### src/rtl/uart_pkg.sv
// -----------------------------------------------------------------------------
// uart_pkg
// Shared definitions for the UART receive path.
//   rx_state_e  : deframer FSM states
//   ERR_*       : bit positions inside the 3-bit Rx_Error vector
//   frame_len() : total bit times in one frame, start bit included
// -----------------------------------------------------------------------------
package uart_pkg;

   typedef enum logic [2:0] {
      IDLE,
      DATA,
      PARITY,
      STOP,
      BREAK_WAIT
   } rx_state_e;

   localparam int ERR_BREAK  = 0;
   localparam int ERR_PARITY = 1;
   localparam int ERR_FRAME  = 2;

   function automatic int frame_len(input int data_bits,
                                    input int parity_bit,
                                    input int stop_bits);
      return 1 + data_bits + parity_bit + stop_bits;
   endfunction

endpackage

### src/rtl/uart_rx_deframer.sv
// -----------------------------------------------------------------------------
// uart_rx_deframer
// Serial receive front end: samples the line once per baud clock, deframes
// start / data (MSB first) / even parity / stop bits, flags break, parity and
// framing errors, and hands error-free bytes to the receive FIFO.
//
// Parameters
//   DATA_BITS  : data bits per frame (>= 2)
//   PARITY_BIT : 1 = one even-parity bit follows the data, 0 = none
//   STOP_BITS  : number of stop bits, each must be 1
//
// Ports
//   Clk        in   baud clock, one bit time per cycle
//   Rst        in   synchronous active-high reset
//   Rx         in   serial input, idle high
//   FIFO_Full  in   downstream FIFO full flag
//   Data_Out   out  last error-free byte
//   Data_Rdy   out  one-cycle strobe, Data_Out is new
//   Rx_Error   out  [0] break, [1] parity, [2] frame; held until next start bit
//   RTS        out  ready to receive (idle next cycle and FIFO not full)
//
// Optional build macro UART_RX_BIST_LOOPBACK_EN adds:
//   BIST_Mode  in   select loopback source (sampled only in IDLE)
//   Tx_Loop    in   loopback serial source
//   Bist_Rdy   out  replaces Data_Rdy while in loopback mode
// -----------------------------------------------------------------------------
module uart_rx_deframer
   import uart_pkg::*;
#(
   parameter int DATA_BITS  = 8,
   parameter int PARITY_BIT = 1,
   parameter int STOP_BITS  = 2
) (
   input  logic                 Clk,
   input  logic                 Rst,
   input  logic                 Rx,
   input  logic                 FIFO_Full,
`ifdef UART_RX_BIST_LOOPBACK_EN
   input  logic                 BIST_Mode,
   input  logic                 Tx_Loop,
   output logic                 Bist_Rdy,
`endif
   output logic [DATA_BITS-1:0] Data_Out,
   output logic                 Data_Rdy,
   output logic [2:0]           Rx_Error,
   output logic                 RTS
);

   localparam int CNT_MAX = (DATA_BITS > STOP_BITS) ? DATA_BITS : STOP_BITS;
   localparam int CNT_W   = (CNT_MAX > 1) ? $clog2(CNT_MAX) : 1;

   rx_state_e            state_q;
   logic [CNT_W-1:0]     cnt_q;
   logic [DATA_BITS-1:0] sh_q;
   logic [DATA_BITS-1:0] data_out_q;
   logic                 par_q;
   logic                 all_zero_q;   // every sample of this frame so far was 0
   logic                 stop_zero_q;  // an earlier stop sample was 0
   logic                 data_rdy_q;
   logic                 rts_q;
   logic [2:0]           rx_error_q;

   logic                 src;
   logic                 par_err;
   logic                 brk_d;
   logic                 idle_nxt_d;
   logic [2:0]           err_d;

`ifdef UART_RX_BIST_LOOPBACK_EN
   logic bist_q;
   logic bist_rdy_q;
   logic bist_sel;

   // Mode is live while idle so the start bit is taken from the right source,
   // then frozen for the rest of the frame.
   assign bist_sel = (state_q == IDLE) ? BIST_Mode : bist_q;
   assign src      = bist_sel ? Tx_Loop : Rx;
   assign Bist_Rdy = bist_rdy_q;
`else
   assign src = Rx;
`endif

   // Evaluation terms for the last stop sample, which is the live src bit.
   assign par_err = (PARITY_BIT != 0) && ((^sh_q) != par_q);
   assign brk_d   = all_zero_q & ~src;

   always_comb begin
      err_d             = '0;
      err_d[ERR_PARITY] = par_err;
      err_d[ERR_FRAME]  = stop_zero_q | ~src;
   end

   // RTS is registered from the next state, so it needs to know now whether
   // the FSM will sit in IDLE after this edge.
   always_comb begin
      idle_nxt_d = 1'b0;
      case (state_q)
         IDLE:       idle_nxt_d = src;
         STOP:       idle_nxt_d = (cnt_q == '0) && !brk_d;
         BREAK_WAIT: idle_nxt_d = src;
         default:    idle_nxt_d = 1'b0;
      endcase
   end

   always_ff @(posedge Clk) begin
      if (Rst) begin
         state_q     <= IDLE;
         cnt_q       <= '0;
         par_q       <= 1'b0;
         all_zero_q  <= 1'b0;
         stop_zero_q <= 1'b0;
         data_out_q  <= '0;
         data_rdy_q  <= 1'b0;
         rx_error_q  <= '0;
         rts_q       <= 1'b0;
`ifdef UART_RX_BIST_LOOPBACK_EN
         bist_q      <= 1'b0;
         bist_rdy_q  <= 1'b0;
`endif
      end else begin
         data_rdy_q <= 1'b0;
`ifdef UART_RX_BIST_LOOPBACK_EN
         bist_rdy_q <= 1'b0;
`endif
         rts_q      <= idle_nxt_d & ~FIFO_Full;

         case (state_q)
            IDLE: begin
               if (!src) begin
                  cnt_q       <= CNT_W'(DATA_BITS - 1);
                  rx_error_q  <= '0;
                  all_zero_q  <= 1'b1;
                  stop_zero_q <= 1'b0;
                  state_q     <= DATA;
`ifdef UART_RX_BIST_LOOPBACK_EN
                  bist_q      <= BIST_Mode;
`endif
               end
            end

            DATA: begin
               sh_q <= {sh_q[DATA_BITS-2:0], src};
               if (src) all_zero_q <= 1'b0;
               if (cnt_q == '0) begin
                  cnt_q   <= CNT_W'(STOP_BITS - 1);
                  state_q <= (PARITY_BIT != 0) ? PARITY : STOP;
               end else begin
                  cnt_q <= cnt_q - CNT_W'(1);
               end
            end

            PARITY: begin
               par_q   <= src;
               if (src) all_zero_q <= 1'b0;
               state_q <= STOP;
            end

            STOP: begin
               if (src) all_zero_q  <= 1'b0;
               else     stop_zero_q <= 1'b1;
               if (cnt_q == '0) begin
                  if (brk_d) begin
                     // Break reports alone; parity/frame flags are meaningless.
                     rx_error_q            <= '0;
                     rx_error_q[ERR_BREAK] <= 1'b1;
                     state_q               <= BREAK_WAIT;
                  end else begin
                     rx_error_q <= err_d;
                     state_q    <= IDLE;
                     if (err_d == '0) begin
                        data_out_q <= sh_q;
`ifdef UART_RX_BIST_LOOPBACK_EN
                        if (bist_q) bist_rdy_q <= 1'b1;
                        else        data_rdy_q <= 1'b1;
`else
                        data_rdy_q <= 1'b1;
`endif
                     end
                  end
               end else begin
                  cnt_q <= cnt_q - CNT_W'(1);
               end
            end

            BREAK_WAIT: begin
               if (src) state_q <= IDLE;
            end

            default: state_q <= IDLE;
         endcase
      end
   end

   assign Data_Out = data_out_q;
   assign Data_Rdy = data_rdy_q;
   assign Rx_Error = rx_error_q;
   assign RTS      = rts_q;

endmodule

### config.mk
export PLATFORM = ihp-sg13g2
export DESIGN_NAME = uart_rx_deframer
export DESIGN_NICKNAME = d
export VERILOG_FILES = /design/src/rtl/uart_pkg.sv /design/src/rtl/uart_rx_deframer.sv
export SDC_FILE = /design/constraint.sdc
export NUM_CORES = 1
export LEC_CHECK = 0
export BUFFER_PORTS_ARGS = -buffer_cell sg13g2_buf_2
export CAP_MARGIN = 10
export CORE_ASPECT_RATIO = 0.8
export CORE_MARGIN = 25
export CORE_UTILIZATION = 50
export CTS_CLUSTER_SIZE = 8
export DETAILED_ROUTE_END_ITERATION = 8
export PLACE_DENSITY = 0.72
export SLEW_MARGIN = 10
export SYNTH_ARGS = -nofsm -noshare
export SYNTH_HDL_FRONTEND = slang
export SYNTH_SLANG_ARGS = --single-unit
### constraint.sdc
create_clock -name Clk -period 1.2 [get_ports Clk]
set_input_delay 0.24 -clock Clk [delete_from_list [all_inputs] [get_ports Clk]]
set_output_delay 0.24 -clock Clk [all_outputs]
set_load 0.005 [all_outputs]
### Yosys cells after proc, flatten, opt, wreduce, memory -nomap -nowiden

Index checks and enable logic that the tools add are counted.

* register bits: 30
* word-level logic and storage cells: 72
* bits of input ports: 4

* add/subtract/negate cells: 1
* bitwise gates (word level): 9
* muxes and demuxes: 21
* equal/unequal tests: 12
* reduce and logical (&&, ||, !) cells: 19

Operators by type and width (number)
* $mux W3: 11
* $pmux W3 S5: 1
* $ne A2 B2 Y1 const B: 6
* $reduce_and A3 Y1: 4
* $logic_not A3 Y1: 3
* $pmux W3 S3: 1
* $reduce_and A4 Y1: 2
* $reduce_xor A8 Y1: 1
* $eq A3 B2 Y1 const B: 2
* $not A1 Y1: 6
* $pmux W1 S2: 3
* $pmux W3 S2: 1
* $mux W1: 4
* $reduce_bool A2 Y1: 2
* $reduce_or A4 Y1: 1
* $eq A3 B1 Y1 const B: 1
* $eq A3 B3 Y1 const B: 1
* $reduce_bool A3 Y1: 1
* $reduce_or A3 Y1: 1
* $sub A3 B1 Y3 const B: 1
* $and A1 B1 Y1: 2
* $ne A2 B1 Y1 const B: 1
* $reduce_and A2 Y1: 1
* $reduce_or A2 Y1: 1
* 4 further kinds: 4

### Depth between registers and ports, before layout

Gate-level depths: netlist of run 1.

* depth after elaboration: 6
* depth in mapped cells: 6
* mapped depth without buffers: 5

### Least setup slack after synthesis of run 1

OpenSTA, ideal clock, no wires.

* path kind: reg-to-reg
* from: register sh_q[6]
* to: register data_out_q[0], in the netlist Data_Out[0]
* data arrival time: 0.952 ns
* clock period less this slack: 1.070 ns
* library setup time: 0.118 ns
* cell stages (with the launch flop): 7
* path buffers: 1
* path slack: 0.130 ns
* cell sequence: dfrbpq_1 > xnor2_1 > xnor2_1 > xnor2_1 > mux2_2 > buf_8 > mux2_1

* word-level cells in the longest chain between the ends: 4

RTL lines
* start: declaration: line uart_rx_deframer.sv:54 `logic [DATA_BITS-1:0] sh_q;`
* start signal: assignment: line uart_rx_deframer.sv:142 `sh_q <= {sh_q[DATA_BITS-2:0], src};`
* $reduce_xor A8 Y1: line uart_rx_deframer.sv:84 `assign par_err = (PARITY_BIT != 0) && ((^sh_q) != par_q);`
* $ne A1 B1 Y1: line uart_rx_deframer.sv:84
* $logic_not A3 Y1: line uart_rx_deframer.sv:170 `if (err_d == '0) begin`
* $reduce_and A4 Y1 (no source line)
* end signal: assignment: line uart_rx_deframer.sv:171 `data_out_q <= sh_q;`
* end: declaration: line uart_rx_deframer.sv:55 `logic [DATA_BITS-1:0] data_out_q;`

Every way passes these cells.
A chain may end at the register's enable or synchronous reset.

### Final worst setup path of run 1

* from: register sh_q[6]
* to: register data_out_q[5], in the netlist Data_Out[5]

Same word-level chain as after synthesis.

==> results of run 1 <==
per-stage QoR:
| stage | cells | hold WS [ps] | total power [W] | instance area (um2) | setup WS, ps |
|---|---|---|---|---|---|
| 6_report | 204 | 141 | 0.00279 | 3260 | 96.3 |
| 5_1_grt | 204 | 120 | 0.00294 | 3260 | 0.146 |
| 4_1_cts | 203 | 136 | 0.00277 | 3230 | 68.4 |
| 3_5_place_dp | 192 | 301 | 0.00226 | 3090 | 16.9 |
| 3_3_place_gp | 192 | 290 | 0.00225 | 3090 | 53.6 |
| 2_1_floorplan | 168 | 282 | 0.00210 | 2880 | 130 |
path summary, 6_finish.rpt:
check / end
hold / removal: RTS
setup reg to reg: Data_Out[5]
setup / recovery: Data_Out[5]
hold reg to reg: Rx_Error[0]
logic make-up after synthesis:
| logic type | Yosys count | share of synthesized area, % |
|---|---|---|
| other | 1 | 0.272 |
| xor gates and xnor gates | 9 | 4.89 |
| muxes | 17 | 11.7 |
| AOI/OAI and AO/OA | 20 | 7.60 |
| and+or+nand+nor | 53 | 17.8 |
| buffers and inverters | 9 | 2.78 |
| DFF | 30 | 55.0 |
worst register-to-register path, stage by stage, from the launching register on:
cell      delay, ps
dfrbpq_2        210
xnor2_1         100
xnor2_1         110
xnor2_1         120
mux2_2          210
buf_8            90
mux2_1          130
timing repair:
| item | in CTS | in global routing |
|---|---|---|
| resized for setup | 0 | 4 |
| endpoints found under the setup margin | 0 | 11 |
| setup buffers | 0 | 1 |
cell usage after synthesis:
master,n
nor2b_1,21
and2_1,2
or2_1,4
nand4_1,1
nor3_2,1
a21oi_1,7
nor3_1,3
nor4_1,1
nand2b_1,3
dfrbpq_1,30
mux2_2,2
tiehi,1
o21ai_1,7
nor2_1,7
a22oi_1,2
or3_1,1
buf_1,4
mux2_1,15
nand3_1,2
inv_1,4
buf_8,1
a21o_1,2
a221oi_1,2
xor2_1,1
nand2_1,6
nand3b_1,1
xnor2_1,8
area by class of cell:
cell class	instances	area [um2]
tie cells	30	218
repair buffers	30	267
clock inverters	2	10.9
inverters	4	21.8
clock buffers	9	131
fillers	251	1650
multi-input cells	99	1140
flip-flops and latches	30	1470
registers in the layout, summed over array words and instances (netlist names):
signal / cells
Rx_Error: 3
stop_zero_q: 1
state_q: 3
par_q: 1
all_zero_q: 1
Data_Out: 8
sh_q: 8
RTS: 1
cnt_q: 3
Data_Rdy: 1
power breakdown:
group	switching (W)	internal, W	total [W]
sequential	0.000110	0.00156	0.00167
clock	0.000227	0.000278	0.000506
combinational	0.000237	0.000374	0.000611
per-layer routing:
layer   GRT usage [%]  up-vias  part of all wire [%]
Metal5              0        -                     0
Metal1              -      594                     -
Metal3           7.24        8                    51
Metal4              0        0                   1.1
Metal2           8.93      472                    48
==> results.txt, run 1 <==
status - complete, no violations
htree depth - 3
DRC - 0
PwrDens - 856 nW/um2
Bufs and invs on worst path - 1
Avg Inst Size Synth - 19.2 um2
final wirelength - 4050 um
final core occ - 66.4%
Max Slew Vio Count - 0
arrival time worst endpoint - 1200 ps
count of cell types in the netlist - 27
die area - 15200 um2
n_diodes - 0
Crit path top cell by count - xnor2_1
Worst R2R Setup Slack - 100 ps
Max Clock Skew - 3.92 ps
yosys warns - 1
Worst path depth - 6
max-fanout violation count - 0
final setup vio count - 0
Hold Path Class - input port to register
post-layout min period - 1100 ps
TritonCTS clock tree - built
final hold violations - 0
# hold bufs at CTS - 0
first-pass GRT wire length - 6790 um
Metal3 routed WL - 2080 um
Die W - 132 um
initial antenna violation count - 0
die height - 115 um
share of cells above drive strength 1 - 17.2%
DP Wirelength - 3200 um
Worst-Margin Slew - 219 ps
Setup TNS Final - 0 ps
Hold Crit Depth - 2
ratio of final minimum period to clock period - 92.0%
most frequent cells in the layout - tiehi (30), dfrbpq_1 (28), nor2b_1 (20), buf_2 (18), mux2_1 (15)
CTS buffer count - 9
CP max FO - 8
Max-Cap Viols - 0
Worst path max stage delay - 210 ps
class of the most critical setup path - register to register
Setup crit start - sh_q[6]
DR vias - 1074
GRT overflow - 0
synth top area cells - dfrbpq_1 (55%), mux2_1 (10%), nor2b_1 (7.1%)
Worst-path clk slew - 40 ps
Starting Density - 54.5%
post-synth design cell area - 2670 um2
# Taps - 0
Metal4 routed WL - 44 um
RSZ-0062 raised after global routing - no
DR WL/cell - 19.8 um
fmax - 906 MHz
worst r2r path cells - 6
Via density - 5.26
Pre-Repair DR Iteration Count - 4
Peak VDD IR - 7.25 mV
root buf cell - buf_4
largest net degree at the start of global routing - 9
relative slew slack - 91.3%
min-delay src - FIFO_Full
Core Rows - 16
Core Region - 4910 um2
Synth area leader - dfrbpq_1
number of DRC markers in iteration 0 - 43
Worst-Skew Late Latency - 220 ps
CP cell instances - xnor2_1 -> xnor2_1 -> xnor2_1 -> mux2_2 -> buf_8 -> mux2_1
Setup crit start kind - register
# IOs - 17
Metal2 wire length - 1930 um
vias in the first global route - 1200
CP max stage cell - dfrbpq_2
Final ANT Viol Nets - 0
RePlAce Congestion - 0.514
post-synth top area share - 55.0%
delay-heaviest family, CP - multiplexers
Synth-to-Final Area Change - 21.9%
port bufs - 16
total track usage - 4.01%
Seq cells post-synth - 30
CP Capture Type - register
Crit path required time - 1300 ps
most common cell after layout, fill and taps aside - tiehi
post-synthesis cell count - 139
worst-case clock buffer depth - 2
register area share after synthesis - 55.0%
Nets - 208
total clock sinks - 30
RR Startpoint - sh_q[6]
Leak - 118 nW
Power figures use the tool's default switching activity.
==> run 2: changes to the inputs <==
--- a/config.mk
+++ b/config.mk
@@ -7,12 +7,11 @@
 export LEC_CHECK = 0
 export BUFFER_PORTS_ARGS = -buffer_cell sg13g2_buf_2
 export CAP_MARGIN = 10
-export CORE_ASPECT_RATIO = 0.8
 export CORE_MARGIN = 25
-export CORE_UTILIZATION = 50
+export CORE_UTILIZATION = 57
 export CTS_CLUSTER_SIZE = 8
 export DETAILED_ROUTE_END_ITERATION = 8
-export PLACE_DENSITY = 0.72
+export PLACE_DENSITY = 0.8
 export SLEW_MARGIN = 10
 export SYNTH_ARGS = -nofsm -noshare
 export SYNTH_HDL_FRONTEND = slang
==> run 2 against run 1 <==
Compared with the run above: fmax shrank 2.7%; design area down 1.1%; count of clock-buffer cells in the layout stayed put; first-iteration DRC count is 110% higher; via count rose by 2.0%; combinational power increased by 4.3%; core utilization is 7.7 points higher; sequential power is essentially flat; clock skew is 4.0 ps higher; worst hold slack got worse by 13 ps; critical path depth is the same; die area fell by 7.7%; critical endpoint unchanged.
==> results.txt, run 2 (same netlist as run 1, synthesis figures left out) <==
status - complete, no violations
PwrDens - 825 nW/um2
TritonCTS clock tree - built
delay-heaviest family, CP - simple AND/OR/NAND/NOR gates
Seq. cell area - 1470 um2
Die W - 118 um
Final ANT Viol Nets - 0
Max-Cap Viols - 0
CP max stage cell - nand4_1
fmax - 881 MHz
Crit path required time - 1320 ps
CTS buffer count - 9
final wirelength - 4110 um
RePlAce Congestion - 0.510
htree depth - 3
DP Wirelength - 2990 um
vias in the first global route - 1178
Pre-Repair DR Iteration Count - 4
# Taps - 0
max-fanout violation count - 0
first-pass GRT wire length - 6730 um
sw frac - 21.6%
arrival time worst endpoint - 1250 ps
GRT overflow - 0
DRC - 0
Worst Setup Slack, final - 65.1 ps
Core Rows - 17
Setup crit start kind - register
Setup TNS Final - 0 ps
Place WS - 25.9 ps
Max Clock Skew - 7.88 ps
CP max FO - 8
share of cells above drive strength 1 - 16.0%
total track usage - 4.41%
Leak - 86.6 nW
DR vias - 1096
root buf cell - buf_2
final hold slack - 129 ps
Starting Density - 61.5%
Nets - 210
Worst-Skew Late Latency - 230 ps
# hold bufs at CTS - 0
Peak VDD IR - 6.75 mV
Worst-path clk slew - 50 ps
Non-Filler Instances - 206
relative slew slack - 91.9%
placed insts - 192
CP cell instances - nor2b_1 -> nand4_1 -> nor2b_1 -> mux2_2 -> buf_8 -> mux2_1
DR WL/cell - 19.9 um
most frequent cells in the layout - tiehi (30), dfrbpq_1 (28), buf_2 (25), nor2b_1 (21)
port bufs - 16
total clock sinks - 30
ratio of final minimum period to clock period - 94.6%
# IOs - 17
post-layout min period - 1130 ps
number of DRC markers in iteration 0 - 92
class of the most critical setup path - register to register
Logic pwr share - 24.0%
Via density - 5.32
Hold Path Class - input port to register
Max Slew Vio Count - 0
die area - 14000 um2
sequential share of power - 62.1%
final hold violations - 0
worst-case clock buffer depth - 2
CP Capture Type - register
Bufs and invs on worst path - 1
Psw - 0.000575 W
Multi-input gate area - 1140 um2
Worst-Margin Slew - 203 ps
largest net degree at the start of global routing - 9
die height - 118 um
Core Region - 4350 um2
final core occ - 74.1%
clock power share - 13.9%
Synth-to-Final Area Change - 20.5%
most common cell after layout, fill and taps aside - tiehi
Worst path max stage delay - 190 ps
final setup vio count - 0
Crit path top cell by count - nor2b_1
Int Pwr - 0.00208 W
initial antenna violation count - 0
Fillers - 202
n_diodes - 0
run 2: cell types whose count changed in the layout (fill, tap and decap cells not counted):
| cell | delta |
|---|---|
| buf_4 | -9 |
| buf_2 | +7 |
| buf_1 | +4 |
| nand2b_1 | -1 |
| nand2b_2 | +1 |
| nor2b_1 | +1 |
| nor2b_2 | -1 |
run 2: cell type report:
cell class | instances | area share [%]
clock buffer | 9 | 2.54
clock inverter | 2 | 0.338
inverter | 4 | 0.676
multi-input combinational | 99 | 35.3
sequential | 30 | 45.7
tie | 30 | 6.76
timing repair buffer | 32 | 8.62
run 2: what timing repair did:
action | CTS | global route
gates resized for setup | 0 | 4
endpoints found under the setup margin | 0 | 11
setup buffers | 0 | 3
endpoints found under the hold margin | 0 | 0
run 2: worst reg2reg max path, stage by stage, from the launching register on:
cell	delay, ps
dfrbpq_1	180
nor2b_1	180
nand4_1	190
nor2b_1	90
mux2_2	140
buf_8	90
mux2_1	160
run 2: through the flow:
step	total power (W)	instance area, um2
6_report	0.00266	3220
5_1_grt	0.00281	3220
4_1_cts	0.00259	3180
3_5_place_dp	0.00222	3090
3_3_place_gp	0.00220	3090
2_1_floorplan	0.00210	2880
run 2: per-layer routing:
layer	vias up	global-route usage, %	wire, um
Metal5	-	0	0
Metal4	0	0	79
Metal3	20	7.32	1930
Metal2	481	10.7	2100
Metal1	595	-	-
run 2: power groups by stage:
stage / combinational [W] / sequential [W] / clock, W
5_1_grt: 0.000700 / 0.00167 / 0.000446
2_1_floorplan: 0.000461 / 0.00164 / 0
3_3_place_gp: 0.000547 / 0.00166 / 0
4_1_cts: 0.000562 / 0.00164 / 0.000387
6_report: 0.000637 / 0.00165 / 0.000370
3_5_place_dp: 0.000553 / 0.00166 / 0
run 2: final timing paths:
path | startpoint | end | slack, ps | depth (start not counted)
worst min-delay path | FIFO_Full | RTS | 130 | 2
worst max-delay path | state_q[0] | Data_Out[5] | 70 | 6
worst max register to register | state_q[0] | Data_Out[5] | 70 | 6
worst min register to register | Rx_Error[2] | Rx_Error[2] | 310 | 2
==> run 3: changes to the inputs <==
--- a/config.mk
+++ b/config.mk
@@ -7,11 +7,11 @@
 export LEC_CHECK = 0
 export BUFFER_PORTS_ARGS = -buffer_cell sg13g2_buf_2
 export CAP_MARGIN = 10
+export CORE_ASPECT_RATIO = 0.8
 export CORE_MARGIN = 25
-export CORE_UTILIZATION = 57
+export CORE_UTILIZATION = 30
 export CTS_CLUSTER_SIZE = 8
 export DETAILED_ROUTE_END_ITERATION = 8
-export PLACE_DENSITY = 0.8
 export SLEW_MARGIN = 10
 export SYNTH_ARGS = -nofsm -noshare
 export SYNTH_HDL_FRONTEND = slang
==> run 3 against run 2 <==
Compared with the run above: design area increased by 2.4%; worst hold slack better by 26 ps; register-to-register slack improved by 30 ps; highest routed layer unchanged; routed wire length down 0.37%.
==> results.txt, run 3 (same netlist as run 1, synthesis figures left out) <==
Die W - 156 um
share of cells above drive strength 1 - 14.7%
Setup crit start kind - register
Place WS - -3.90 ps
Pre-Repair DR Iteration Count - 3
largest net degree at the start of global routing - 9
Worst path depth - 6
Starting Density - 32.2%
GRT overflow - 0
arrival time worst endpoint - 1200 ps
Final ANT Viol Nets - 0
placed insts - 200
DR vias - 1063
PwrDens - 842 nW/um2
# hold bufs at CTS - 0
max-fanout violation count - 0
Worst Setup Slack, final - 96.5 ps
number of DRC markers in iteration 0 - 109
Synth-to-Final Area Change - 23.4%
vias in the first global route - 1133
CP cell instances - xnor2_1 -> xnor2_1 -> xnor2_1 -> mux2_2 -> buf_8 -> mux2_1
RePlAce Congestion - 0.485
final wirelength - 4090 um
Hold Path Class - input port to register
ratio of final minimum period to clock period - 92.0%
Core Region - 8310 um2
delay-heaviest family, CP - multiplexers
status - complete, no violations
Max Slew Vio Count - 0
# IOs - 17
final setup vio count - 0
Non-Filler Instances - 211
postcts setup bufs - 0
n_diodes - 0
fmax - 906 MHz
DRC - 0
DP Wirelength - 3250 um
Max-Cap Viols - 0
CTS buffer count - 9
Crit path required time - 1300 ps
relative slew slack - 90.6%
Peak VDD IR - 5.40 mV
final hold violations - 0
CP max stage cell - mux2_2
TritonCTS clock tree - built
Nets - 215
Via density - 5.04
root buf cell - buf_4
CP Capture Type - register
Worst-Skew Late Latency - 220 ps
RSZ-0062 raised after global routing - no
Worst-Margin Slew - 236 ps
initial antenna violation count - 0
DR WL/cell - 19.4 um
Leak - 330 nW
post-layout min period - 1100 ps
class of the most critical setup path - register to register
Bufs and invs on worst path - 1
Max Clock Skew - 4.95 ps
Crit path top cell by count - xnor2_1
htree depth - 3
total track usage - 2.92%
Hold Crit Depth - 2
port bufs - 16
worst r2r path cells - 6
first-pass GRT wire length - 6700 um
worst-case clock buffer depth - 2
most frequent cells in the layout - dfrbpq_1 (30), tiehi (30), nor2b_1 (20), buf_1 (19), buf_2 (16)
# Taps - 0
Core Rows - 21
die height - 134 um
CP max FO - 8
Worst-path clk slew - 40 ps
die area - 20900 um2
total clock sinks - 30
Resized Gates After CTS - 0
Worst path max stage delay - 220 ps
[run 3: cell count changes in the layout (fill, tap and decap cells not counted), sizes merged]
cell  previous run  this run
buf             41        46
[run 3: where the power goes]
group	internal, W	total [W]	switching [W]
clock	0.000278	0.000508	0.000230
sequential	0.00156	0.00164	0.0000820
combinational	0.000373	0.000630	0.000257
total	0.00221	0.00278	0.000569
[run 3: cell type report]
type                            instances  area [um2]
Timing Repair Buffer                   37         321
Clock inverter                          2        10.9
Clock buffer                            9         131
Tie cell                               30         218
Fill cell                             508        5010
Inverter                                4        21.8
Multi-Input combinational cell         99        1120
Sequential cell                        30        1470
[run 3: path summary, 6_finish.rpt]
kind               startpoint     endpoint  slack, ps
hold / removal      FIFO_Full          RTS        150
setup reg to reg      sh_q[7]  Data_Out[7]        100
setup / recovery      sh_q[7]  Data_Out[7]        100
hold reg to reg   Rx_Error[2]  Rx_Error[2]        300
[run 3: layer usage]
metal / routed length, um / global-route usage, %
Metal2: 2230 / 7.27
Metal3: 1850 / 4.69
Metal4: 7 / 0
Metal5: 0 / 0
[run 3: worst reg2reg max path: stages, from the launching register on]
cell,delay (ps)
dfrbpq_1,210
xnor2_1,100
xnor2_1,110
xnor2_1,120
mux2_2,220
buf_8,100
mux2_1,130
[run 3: through the flow]
step / util (%) / hold WS [ps] / setup TNS [ps] / instance area (um2) / power, W
after global routing: 39.7 / 143 / 0 / 3300 / 0.00292
after detailed placement: 37.9 / 289 / -7.69 / 3150 / 0.00229
after CTS: 39.6 / 148 / 0 / 3290 / 0.00280
after floorplan: - / 282 / 0 / 2880 / 0.00210
final: 39.7 / 154 / 0 / 3300 / 0.00278
after global placement: 37.9 / 290 / 0 / 3150 / 0.00229
